`config.mk`:
```
export PLATFORM = ihp-sg13g2
export DESIGN_NAME = mem_writeback_stage_flat
export DESIGN_NICKNAME = d
export VERILOG_FILES = /design/src/rtl/mem_wb_if.sv /design/src/rtl/mem_writeback_stage.sv /design/src/flat_wrapper.sv
export SDC_FILE = /design/constraint.sdc
export NUM_CORES = 1
export LEC_CHECK = 0
export BUFFER_PORTS_ARGS = -buffer_cell sg13g2_buf_1
export CORE_MARGIN = 20
export CORE_UTILIZATION = 48
export CTS_CLUSTER_SIZE = 8
export DETAILED_ROUTE_END_ITERATION = 7
export PLACE_DENSITY_LB_ADDON = 0.12
export SLEW_MARGIN = 20
export SYNTH_ARGS = -nofsm -noshare
export SYNTH_HDL_FRONTEND = slang
export SYNTH_SLANG_ARGS = --single-unit
```
`constraint.sdc`:
```
create_clock -name clk -period 1.3 [get_ports clk]
set_input_delay 0.26 -clock clk [delete_from_list [all_inputs] [get_ports clk]]
set_output_delay 0.26 -clock clk [all_outputs]
set_load 0.02 [all_outputs]
```
`src/rtl/mem_wb_if.sv`:
```
// mem_wb_if: handshake, memory-return and register-file write bundle for mem_writeback_stage
interface mem_wb_if;
  logic        in_valid;
  logic        in_ready;
  logic [5:0]  opcode;
  logic [4:0]  rt;
  logic [4:0]  rd;
  logic        RegDst;
  logic        MemToReg;
  logic        RegWrite;
  logic [31:0] alu_result;
  logic        mem_rvalid;
  logic [31:0] mem_rdata;
  logic        wb_en;
  logic [4:0]  wb_addr;
  logic [31:0] wb_data;
  logic        busy;
`ifdef WB_FWD_EN
  logic        fwd_valid;
  logic [4:0]  fwd_addr;
  logic [31:0] fwd_data;
`endif
  modport master (
    output in_valid, opcode, rt, rd, RegDst, MemToReg, RegWrite, alu_result, mem_rvalid, mem_rdata,
`ifdef WB_FWD_EN
    input fwd_valid, fwd_addr, fwd_data,
`endif
    input in_ready, wb_en, wb_addr, wb_data, busy
  );
  modport slave (
    input in_valid, opcode, rt, rd, RegDst, MemToReg, RegWrite, alu_result, mem_rvalid, mem_rdata,
`ifdef WB_FWD_EN
    output fwd_valid, fwd_addr, fwd_data,
`endif
    output in_ready, wb_en, wb_addr, wb_data, busy
  );
endinterface

```
`src/rtl/mem_writeback_stage.sv`:
```
// mem_writeback_stage: writeback FSM with load extension; define WB_FWD_EN for early bypass outputs
module mem_writeback_stage (
  input logic clk,
  input logic rst_n,
  mem_wb_if.slave bus
);
  typedef enum logic [1:0] {IDLE, WAIT_MEM, WB} state_t;
  state_t      r_state;
  logic [5:0]  r_op;
  logic [4:0]  r_dst;
  logic        r_wb_en;
  logic [4:0]  r_wb_addr;
  logic [31:0] r_wb_data;
  logic        w_acc;
  logic        w_cap;
  logic [4:0]  w_dst;
  logic [31:0] w_ext;
  function automatic logic [31:0] ext(input logic [5:0] op, input logic [31:0] d);
    return op == 6'h20 ? {{24{d[7]}}, d[7:0]} :
           op == 6'h21 ? {{16{d[15]}}, d[15:0]} :
           op == 6'h24 ? {24'h0, d[7:0]} :
           op == 6'h25 ? {16'h0, d[15:0]} : d;
  endfunction
  assign bus.in_ready = rst_n && r_state != WAIT_MEM;
  assign bus.busy     = r_state == WAIT_MEM;
  assign bus.wb_en    = r_wb_en;
  assign bus.wb_addr  = r_wb_addr;
  assign bus.wb_data  = r_wb_data;
  assign w_acc = bus.in_valid && bus.in_ready;
  assign w_cap = r_state == WAIT_MEM && bus.mem_rvalid;
  assign w_dst = bus.RegDst ? bus.rd : bus.rt;
  assign w_ext = ext(r_op, bus.mem_rdata);
  // register 0 writes keep their WB cycle but never raise the strobe
  always_ff @(posedge clk or negedge rst_n) begin
    if (!rst_n) begin
      r_state   <= IDLE;
      r_op      <= '0;
      r_dst     <= '0;
      r_wb_en   <= 1'b0;
      r_wb_addr <= '0;
      r_wb_data <= '0;
    end else begin
      r_wb_en <= 1'b0;
      if (r_state == WAIT_MEM) begin
        if (w_cap) begin
          r_state   <= WB;
          r_wb_addr <= r_dst;
          r_wb_data <= w_ext;
          r_wb_en   <= r_dst != 5'd0;
        end
      end else if (w_acc && bus.RegWrite) begin
        if (bus.MemToReg) begin
          r_state <= WAIT_MEM;
          r_op    <= bus.opcode;
          r_dst   <= w_dst;
        end else begin
          r_state   <= WB;
          r_wb_addr <= w_dst;
          r_wb_data <= bus.alu_result;
          r_wb_en   <= w_dst != 5'd0;
        end
      end else r_state <= IDLE;
    end
  end
`ifdef WB_FWD_EN
  assign bus.fwd_valid = rst_n && (r_wb_en || (w_cap && r_dst != 5'd0));
  assign bus.fwd_addr  = w_cap ? r_dst : r_wb_addr;
  assign bus.fwd_data  = w_cap ? w_ext : r_wb_data;
`endif
endmodule

```
`src/flat_wrapper.sv`:
```
// flat-port wrapper written by rule: the top's interface ports become plain ports
module mem_writeback_stage_flat 
  (clk, rst_n, bus_in_valid, bus_opcode, bus_rt, bus_rd, bus_RegDst, bus_MemToReg, bus_RegWrite, bus_alu_result, bus_mem_rvalid, bus_mem_rdata, bus_in_ready, bus_wb_en, bus_wb_addr, bus_wb_data, bus_busy);
  mem_wb_if bus_i ();
  input logic clk;
  input logic rst_n;
  input wire logic [$bits(bus_i.in_valid)-1:0] bus_in_valid;
  input wire logic [$bits(bus_i.opcode)-1:0] bus_opcode;
  input wire logic [$bits(bus_i.rt)-1:0] bus_rt;
  input wire logic [$bits(bus_i.rd)-1:0] bus_rd;
  input wire logic [$bits(bus_i.RegDst)-1:0] bus_RegDst;
  input wire logic [$bits(bus_i.MemToReg)-1:0] bus_MemToReg;
  input wire logic [$bits(bus_i.RegWrite)-1:0] bus_RegWrite;
  input wire logic [$bits(bus_i.alu_result)-1:0] bus_alu_result;
  input wire logic [$bits(bus_i.mem_rvalid)-1:0] bus_mem_rvalid;
  input wire logic [$bits(bus_i.mem_rdata)-1:0] bus_mem_rdata;
  output wire logic [$bits(bus_i.in_ready)-1:0] bus_in_ready;
  output wire logic [$bits(bus_i.wb_en)-1:0] bus_wb_en;
  output wire logic [$bits(bus_i.wb_addr)-1:0] bus_wb_addr;
  output wire logic [$bits(bus_i.wb_data)-1:0] bus_wb_data;
  output wire logic [$bits(bus_i.busy)-1:0] bus_busy;
  assign bus_i.in_valid = bus_in_valid;
  assign bus_i.opcode = bus_opcode;
  assign bus_i.rt = bus_rt;
  assign bus_i.rd = bus_rd;
  assign bus_i.RegDst = bus_RegDst;
  assign bus_i.MemToReg = bus_MemToReg;
  assign bus_i.RegWrite = bus_RegWrite;
  assign bus_i.alu_result = bus_alu_result;
  assign bus_i.mem_rvalid = bus_mem_rvalid;
  assign bus_i.mem_rdata = bus_mem_rdata;
  assign bus_in_ready = bus_i.in_ready;
  assign bus_wb_en = bus_i.wb_en;
  assign bus_wb_addr = bus_i.wb_addr;
  assign bus_wb_data = bus_i.wb_data;
  assign bus_busy = bus_i.busy;
  mem_writeback_stage u_core (.clk(clk), .rst_n(rst_n), .bus(bus_i));
endmodule
```
==> results of run 1 <==
==> kinds of logic (layout without fill, tap and decap cells) <==
logic type,Yosys count,after routing
compound gates,45,45
buf+inv,23,180
flops,51,51
mux,41,41
simple gates,75,75
==> state kept, by name, summed over array words and instances (netlist names) <==
name	cells
u_core.bus.wb_data	32
u_core.r_op	6
u_core.bus.wb_addr	5
u_core.bus.wb_en	1
u_core.r_state	2
u_core.r_dst	5
==> how the worst max path moves through the flow <==
stage / start / end / slack, ps / cells after the start
final: u_core.r_state[1] / bus_in_ready / 120 / 4
after global routing: u_core.r_state[1] / bus_in_ready / 40 / 4
after CTS: u_core.r_state[1] / bus_busy / 30 / 4
after detailed placement: rst_n / u_core.bus.wb_data[27] / 4 / 7
after global placement: rst_n / u_core.bus.wb_data[27] / 30 / 7
after floorplan: bus_RegWrite / u_core.bus.wb_addr[4] / 310 / 6
==> cell usage in the layout (no fill, tap or decap), drive strengths merged <==
cell type,count
nand3,1
a221oi,24
o21ai,20
a21oi,1
and4,1
nor2b,2
nor4,1
nor2,49
buf,171
dfrbpq,51
nand2b,1
nand4,1
inv,9
nand3b,2
nor3,1
mux2,41
or4,1
nand2,11
and2,4
==> power by group through the flow <==
| stage | registers (uW) | logic, uW | clock network (uW) |
|---|---|---|---|
| 6_report | 2810 | 986 | 602 |
| 5_1_grt | 2850 | 1080 | 668 |
| 2_1_floorplan | 3030 | 439 | 0 |
| 3_5_place_dp | 2840 | 1010 | 0 |
| 4_1_cts | 2820 | 1000 | 616 |
| 3_3_place_gp | 2840 | 989 | 0 |
==> repair_timing <==
action                                  CTS  global route
endpoints found under the setup margin    0             2
gates resized for setup                   0             2
setup buffers                             0             0
==> stage by stage <==
stage / setup slack (ps) / power, uW / util [%]
global route: 37.35 / 4596 / 62.00
finish: 118.3 / 4398 / 62.00
floorplan: 309.6 / 3466 / -
global placement: 27.74 / 3827 / 60.27
CTS: 29.38 / 4438 / 61.96
detailed placement: 4.253 / 3847 / 60.27
==> worst max-delay path: stages, from the launching register on <==
cell and delay (ps):
dfrbpq_1 170, nand2b_2 160, buf_2 160, and2_1 90, buf_1 110
==> cell type report <==
class / instances / area share, %
clock buffers: 9 / 2.255
clock inverters: 5 / 0.4698
inverters: 4 / 0.4698
multi-input cells: 161 / 32.82
flip-flops and latches: 51 / 43.13
repair buffers: 162 / 20.86
==> metal layers <==
metal	vias up	routed length, microns
Metal4	0	60
Metal1	1192	-
Metal2	941	5612
Metal5	-	0
Metal3	16	4797
==> reports/metrics.cfg, run 1 <==
[clocking]
clk_path_buf_depth = 2
clock_sinks = 51
ctsHoldBuffers = 0
cts_root_buf = buf_4
cts.htree.levels = 3
cts_made_buffers = 9
cts_tree = built
insertion_delay_ps = 230
path_clk_slew_ps = 50

[power_and_ir_drop]
power.share.clock_pct = 13.7
powerDensity_nw_per_um2 = 759.1
switchingPower_uw = 1018
swShare_pct = 23.15
ir_worst_vdd_uv = 7860
p_int_uw = 3379
p_comb_share_pct = 22.4
leakagePower_uw = 0.2501
seqPwrFrac_pct = 63.9

[synthesis]
synth_cells = 235
synth-seq-cells = 51
synth_compound_area_share_pct = 11.49
yosysTopAreaCell = dfrbpq_1
syn_area_per_cell_sq_um = 20.16
muxShareOfSynthArea_pct = 15.70
syn_area_sq_um = 4737
synth-simple-area-share_pct = 12.95
yosys_warnings = 1
synth_comb_area_leader = multiplexers
synthFlopType = dfrbpq_1
synth_xor_area_share_pct = 0
synth_top_area_share_pct = 52.74
synth_area_leaders = dfrbpq_1 (53%), mux2_1 (16%), a221oi_1 (7.4%)
ys_types = 26
synth_common_cells = dfrbpq_1 (51), nor2_1 (48), mux2_1 (41)
synthesis.nets = 322
yosysSeqAreaShare_pct = 52.74
yosysMostFrequentCell = dfrbpq_1

[timing]
skew_ps = 4.200
whs_ps = 196.3
finalCritPeriodShare_pct = 90.90
tightest_slew_ps = 291.8
relSlewSlack_pct = 88.36
tns_ps = 0
rsz0062_at_grt = no
max_freq_ghz = 0.8463
drv_slew = 0
finalWorstPathRequiredPeriod_ps = 1182
setup_viol = 0
fanout_violations = 0
finalHoldViolCount = 0

[cells_and_area]
finalNonFillerCells = 392
syn_to_final_growth_pct = 22.29
ff_latch_area_sq_um = 2498
fin_area_sq_um = 5793
antennaDiodeCount = 0
num-nets-final = 476
n_fill_cell = 501
layout-drive-gt1-share_pct = 6.378
multi_input_area_sq_um = 1901

[critical_path]
worst-path-max-fanout = 7
cp-end-kind = output port
arrival_ps = 920
timing.rr.end = u_core.bus.wb_data[14]
crit_path_start_kind = flop
cp.required_ps = 1040
crit_type = flop to output port
reg2reg_slack_ps = 130
r2r-start = u_core.r_state[1]
worst-r2r-cell-count = 6

[place]
gp_congestion = 0.5614
place_inst = 378
place_area_sq_um = 5632
io_buffers = 126
dp_hpwl_microns = 8928

[global_routing]
use_metal2_pct = 18.99
grt_max_degree = 9
use_metal3_pct = 12.08
busiest_layer = Metal2
track_usage_pct = 7.559
grt_pass1_wl_microns = 16200
gr-usage-metal4_pct = 0
grt_pass1_vias = 2370
overflow = 0
grt_antenna_before_repair = 0

[status]
status = finished, final reports clean

[floorplanning]
pin_count = 127
fp.dieH_microns = 139.3
start_util_pct = 50.70
die_area_sq_um = 19420
die_w_microns = 139.3
tap_cells = 0
coreArea_sq_um = 9344
row_count = 25

[worst_hold_path]
hold_end = u_core.bus.wb_data[8]
hold_path_class = input port to flop
hold-path-cell-count = 3
holdCritStartpoint = bus_mem_rdata[8]

[routing]
dr.first_iter.drc_count = 125
wire_per_inst_microns = 26.71
first_pass_iters = 4
viasPerCell = 5.482
vias = 2149
drc_errors = 0
wirelength_microns = 10470
drtAntennaViolNets = 0

[job]
cap_violations = 0

No activity file was read; power rests on OpenSTA's default activity.
==> inputs of run 2 (changes only) <==
Settings changed: PLACE_DENSITY set to 0.81, PLACE_DENSITY_LB_ADDON 0.12 to not set.
Clock period 1.3 ns to 1.2 ns, I/O delays scaled along.
==> reports/metrics.cfg, run 2 (synthesis results as in run 1) <==
[status]
status = finished, final reports clean

[routing]
wire_per_inst_microns = 27.72
drtAntennaViolNets = 0
dr.first_iter.drc_count = 160
vias = 2287
route.metal3.wl_microns = 4113
viasPerCell = 5.761
first_pass_iters = 4
drc_errors = 0
drt-metal2-wl_microns = 6654
dr_wl_metal4_microns = 235
wirelength_microns = 11000

[power_and_ir_drop]
switchingPower_uw = 1128
finalPower_uw = 4800
leakagePower_uw = 0.2498
p_int_uw = 3672
powerDensity_nw_per_um2 = 818.0
p_comb_share_pct = 22.7
power.share.clock_pct = 13.6
swShare_pct = 23.50
ir_worst_vdd_uv = 7016
seqPwrFrac_pct = 63.6

[clocking]
clk_path_buf_depth = 2
cts.htree.levels = 3
ctsHoldBuffers = 0
cts_root_buf = buf_4
path_clk_slew_ps = 50
cts_made_buffers = 9
cts_tree = built
clock_sinks = 51
insertion_delay_ps = 240

[floorplanning]
tap_cells = 0
start_util_pct = 50.70
fp.dieH_microns = 139.3
row_count = 25
die_w_microns = 139.3
coreArea_sq_um = 9344
pin_count = 127
die_area_sq_um = 19420

[global_routing]
grt_pass1_vias = 2390
grt_antenna_before_repair = 0
track_usage_pct = 7.719
grt_max_degree = 9
grt_pass1_wl_microns = 16500
overflow = 0

[cells_and_area]
largest_reg_flops = 32
antennaDiodeCount = 0
num-nets-final = 481
final_common_cell = buf_1
syn_to_final_growth_pct = 23.86
layout-drive-gt1-share_pct = 7.305
n_fill_cell = 478
fin_util_pct = 62.80
finalNonFillerCells = 397
final_cell_mix = buf_1 (154), dfrbpq_1 (51), nor2_1 (48)

[timing]
skew_ps = 5.515
fanout_violations = 0
whs_ps = 170.8
max_freq_ghz = 0.9086
tightest_slew_ps = 322.6
relSlewSlack_pct = 87.13
finalWorstPathRequiredPeriod_ps = 1101
rsz0062_at_grt = no
finalHoldViolCount = 0
setup_viol = 0
finalCritPeriodShare_pct = 91.71
tns_ps = 0
drv_slew = 0

[critical_path]
startpoint = u_core.r_state[1]
cp.required_ps = 960
r2r-start = u_core.r_state[1]
crit_path_start_kind = flop
crit_type = flop to output port
cp-end-kind = output port
arrival_ps = 860
worst-path-max-fanout = 8

[job]
cap_violations = 0

[worst_hold_path]
holdCritStartpoint = bus_mem_rdata[14]
hold_path_class = input port to flop

[place]
gp_congestion = 0.5479
io_buffers = 126
place_inst = 382
dp_hpwl_microns = 9339

[run 2: power by group through the flow]
stage | combinational, uW | clock (uW) | sequential [uW]
finish | 1090 | 654 | 3050
global route | 1190 | 723 | 3090
CTS | 1100 | 669 | 3060
detailed placement | 1100 | 0 | 3080
global placement | 1080 | 0 | 3070
floorplan | 476 | 0 | 3280
[run 2: per-layer routing]
metal,track usage [%],share of wire (%),vias to the layer above
Metal5,0,0,-
Metal1,-,-,1202
Metal2,22.39,60,1045
Metal4,0,2.1,0
Metal3,10.07,37,40
[run 2: critical path: stages, from the launching register on]
cell and delay [ps]:
dfrbpq_1 180, nand2b_2 160, inv_4 50, buf_4 120, buf_2 110
[run 2: final cells by class]
cell class / instances / area [sq um] / area share, %
Timing Repair Buffer: 167 / 1283 / 21.86
Clock inverter: 5 / 27.22 / 0.4638
Inverter: 4 / 27.22 / 0.4638
Multi-Input combinational cell: 161 / 1901 / 32.41
Sequential cell: 51 / 2498 / 42.58
Clock buffer: 9 / 130.6 / 2.226
[run 2: timing repair]
action,in CTS,in global routing
pin swaps,0,1
setup endpoints to repair,1,13
setup buffers,0,1
gates resized for setup,1,3
[run 2: worst paths after layout]
path | cells after the start | to | slack, ps
min | 3 | u_core.bus.wb_data[14] | 170
max reg2reg | 7 | u_core.bus.wb_data[27] | 110
min reg2reg | 1 | u_core.bus.wb_data[7] | 320
max in group asynchronous | 4 | u_core.bus.wb_data[18] | 330
min in group asynchronous | 2 | u_core.bus.wb_data[7] | 380
max | 4 | bus_busy | 100
[run 2: per-stage QoR]
step / setup WS [ps] / area, sq um
after floorplan: 229.6 / 4737
after global placement: 83.88 / 5692
after detailed placement: 18.88 / 5692
after CTS: 21.86 / 5851
after global routing: 18.94 / 5868
final: 99.45 / 5868
==> inputs of run 3 (changes only) <==
Settings changed: CORE_MARGIN 20 to 30.
==> reports/metrics.cfg, run 3 (synthesis results as in run 1) <==
[status]
status = finished, final reports clean

[routing]
viasPerCell = 5.798
first_pass_iters = 4
wire_per_inst_microns = 31.89
drc_errors = 0
vias = 2302
drtAntennaViolNets = 0
wirelength_microns = 12660
dr.first_iter.drc_count = 166

[timing]
drv_slew = 0
fanout_violations = 0
finalHoldViolCount = 0
tightest_slew_ps = 304.4
setup_viol = 0
finalWorstPathRequiredPeriod_ps = 1115
finalCritPeriodShare_pct = 92.88
max_freq_ghz = 0.8972
tns_ps = 0
skew_ps = 6.575
rsz0062_at_grt = no
relSlewSlack_pct = 87.86
setup_ws_ps = 85.46

[worst_hold_path]
hold-path-cell-count = 3
hold_path_class = input port to flop

[critical_path]
cp.required_ps = 960
cp_slowest_cell = dfrbpq_1
cp-end-kind = output port
path_cells = nand2b_2, buf_4, and2_1, buf_1
worst-r2r-cell-count = 6
crit_type = flop to output port
crit_path_start_kind = flop
crit_path_max_incr_delay_ps = 180
worst-path-max-fanout = 6
arrival_ps = 870

[cells_and_area]
fin_util_pct = 60.38
finalNonFillerCells = 397
final_cell_mix = buf_1 (154), dfrbpq_1 (51), nor2_1 (48)
fin_area_sq_um = 5868
largest_reg_flops = 32
antennaDiodeCount = 0
layout-drive-gt1-share_pct = 7.557
num-nets-final = 481
syn_to_final_growth_pct = 23.86
final_common_cell = buf_1

[global_routing]
grt_max_degree = 9
grt_pass1_vias = 2418
track_usage_pct = 6.706
grt_pass1_wl_microns = 18660
overflow = 0
grt_antenna_before_repair = 0

[power_and_ir_drop]
switchingPower_uw = 1158
powerDensity_nw_per_um2 = 823.2
p_int_uw = 3672
seqPwrFrac_pct = 63.3
swShare_pct = 23.98
power.share.clock_pct = 13.5
leakagePower_uw = 0.2725
p_comb_share_pct = 23.1
ir_worst_vdd_uv = 10920

[floorplanning]
fp.dieH_microns = 159.3
row_count = 26
start_util_pct = 48.75
die_w_microns = 159.3
pin_count = 127
die_area_sq_um = 25390
coreArea_sq_um = 9718
tap_cells = 0

[clocking]
cts_root_buf = buf_4
clock_sinks = 51
insertion_delay_ps = 230
path_clk_slew_ps = 50
cts_tree = built
clk_path_buf_depth = 2
ctsHoldBuffers = 0
cts_made_buffers = 9
cts.htree.levels = 3

[place]
place_area_sq_um = 5675
gp_congestion = 0.5940
place_ws_ps = 31.12
dp_hpwl_microns = 10770
io_buffers = 126
place_inst = 381

[job]
cap_violations = 0

## run 3: area by class of cell
class / instances / area (sq um)
Inverter: 4 / 27.22
Fill cell: 507 / 3850
Sequential cell: 51 / 2498
Clock inverter: 5 / 27.22
Timing Repair Buffer: 167 / 1281
Multi-Input combinational cell: 161 / 1903
Clock buffer: 9 / 130.6
## run 3: worst max-delay path, delay by kind of cell (launching register included)
family        cells  cell delay [ps]
simple gates      2              200
flops             1              180
buf+inv           2              250
## run 3: final timing paths
kind                                            start                endpoint  slack, ps
worst min-delay path                bus_mem_rdata[12]  u_core.bus.wb_data[12]        180
max in group asynchronous                       rst_n         u_core.r_dst[4]        410
worst max-delay path                u_core.r_state[1]            bus_in_ready         90
min in group asynchronous                       rst_n   u_core.bus.wb_addr[2]        470
worst max register to register      u_core.r_state[1]  u_core.bus.wb_data[30]        100
worst min register to register  u_core.bus.wb_data[6]   u_core.bus.wb_data[6]        320
## run 3: layer usage
layer	global-route usage (%)	routed length (microns)	vias to the layer above	share of wire, %
Metal1	-	-	1209	-
Metal2	16.04	6373	1059	50
Metal3	11.29	6069	34	48
Metal4	0	216	0	1.7
Metal5	0	0	-	0
## run 3: repair_timing
item,CTS,global route
pin swaps,0,1
endpoints found under the setup margin,3,18
setup buffers,0,2
resized for setup,4,3
cloned,0,0
## run 3: power by group through the flow
stage | combinational [uW] | sequential [uW] | clock (uW)
floorplan | 476 | 3280 | 0
global placement | 1110 | 3070 | 0
detailed placement | 1130 | 3090 | 0
CTS | 1140 | 3060 | 672
global route | 1230 | 3090 | 738
finish | 1120 | 3060 | 654
## run 3: stage by stage
step           total power [uW]  hold WS (ps)
2_1_floorplan              3755         298.3
3_3_place_gp               4180         306.8
3_5_place_dp               4221         309.2
4_1_cts                    4875         168.7
5_1_grt                    5056         159.6
6_report                   4830         180.9
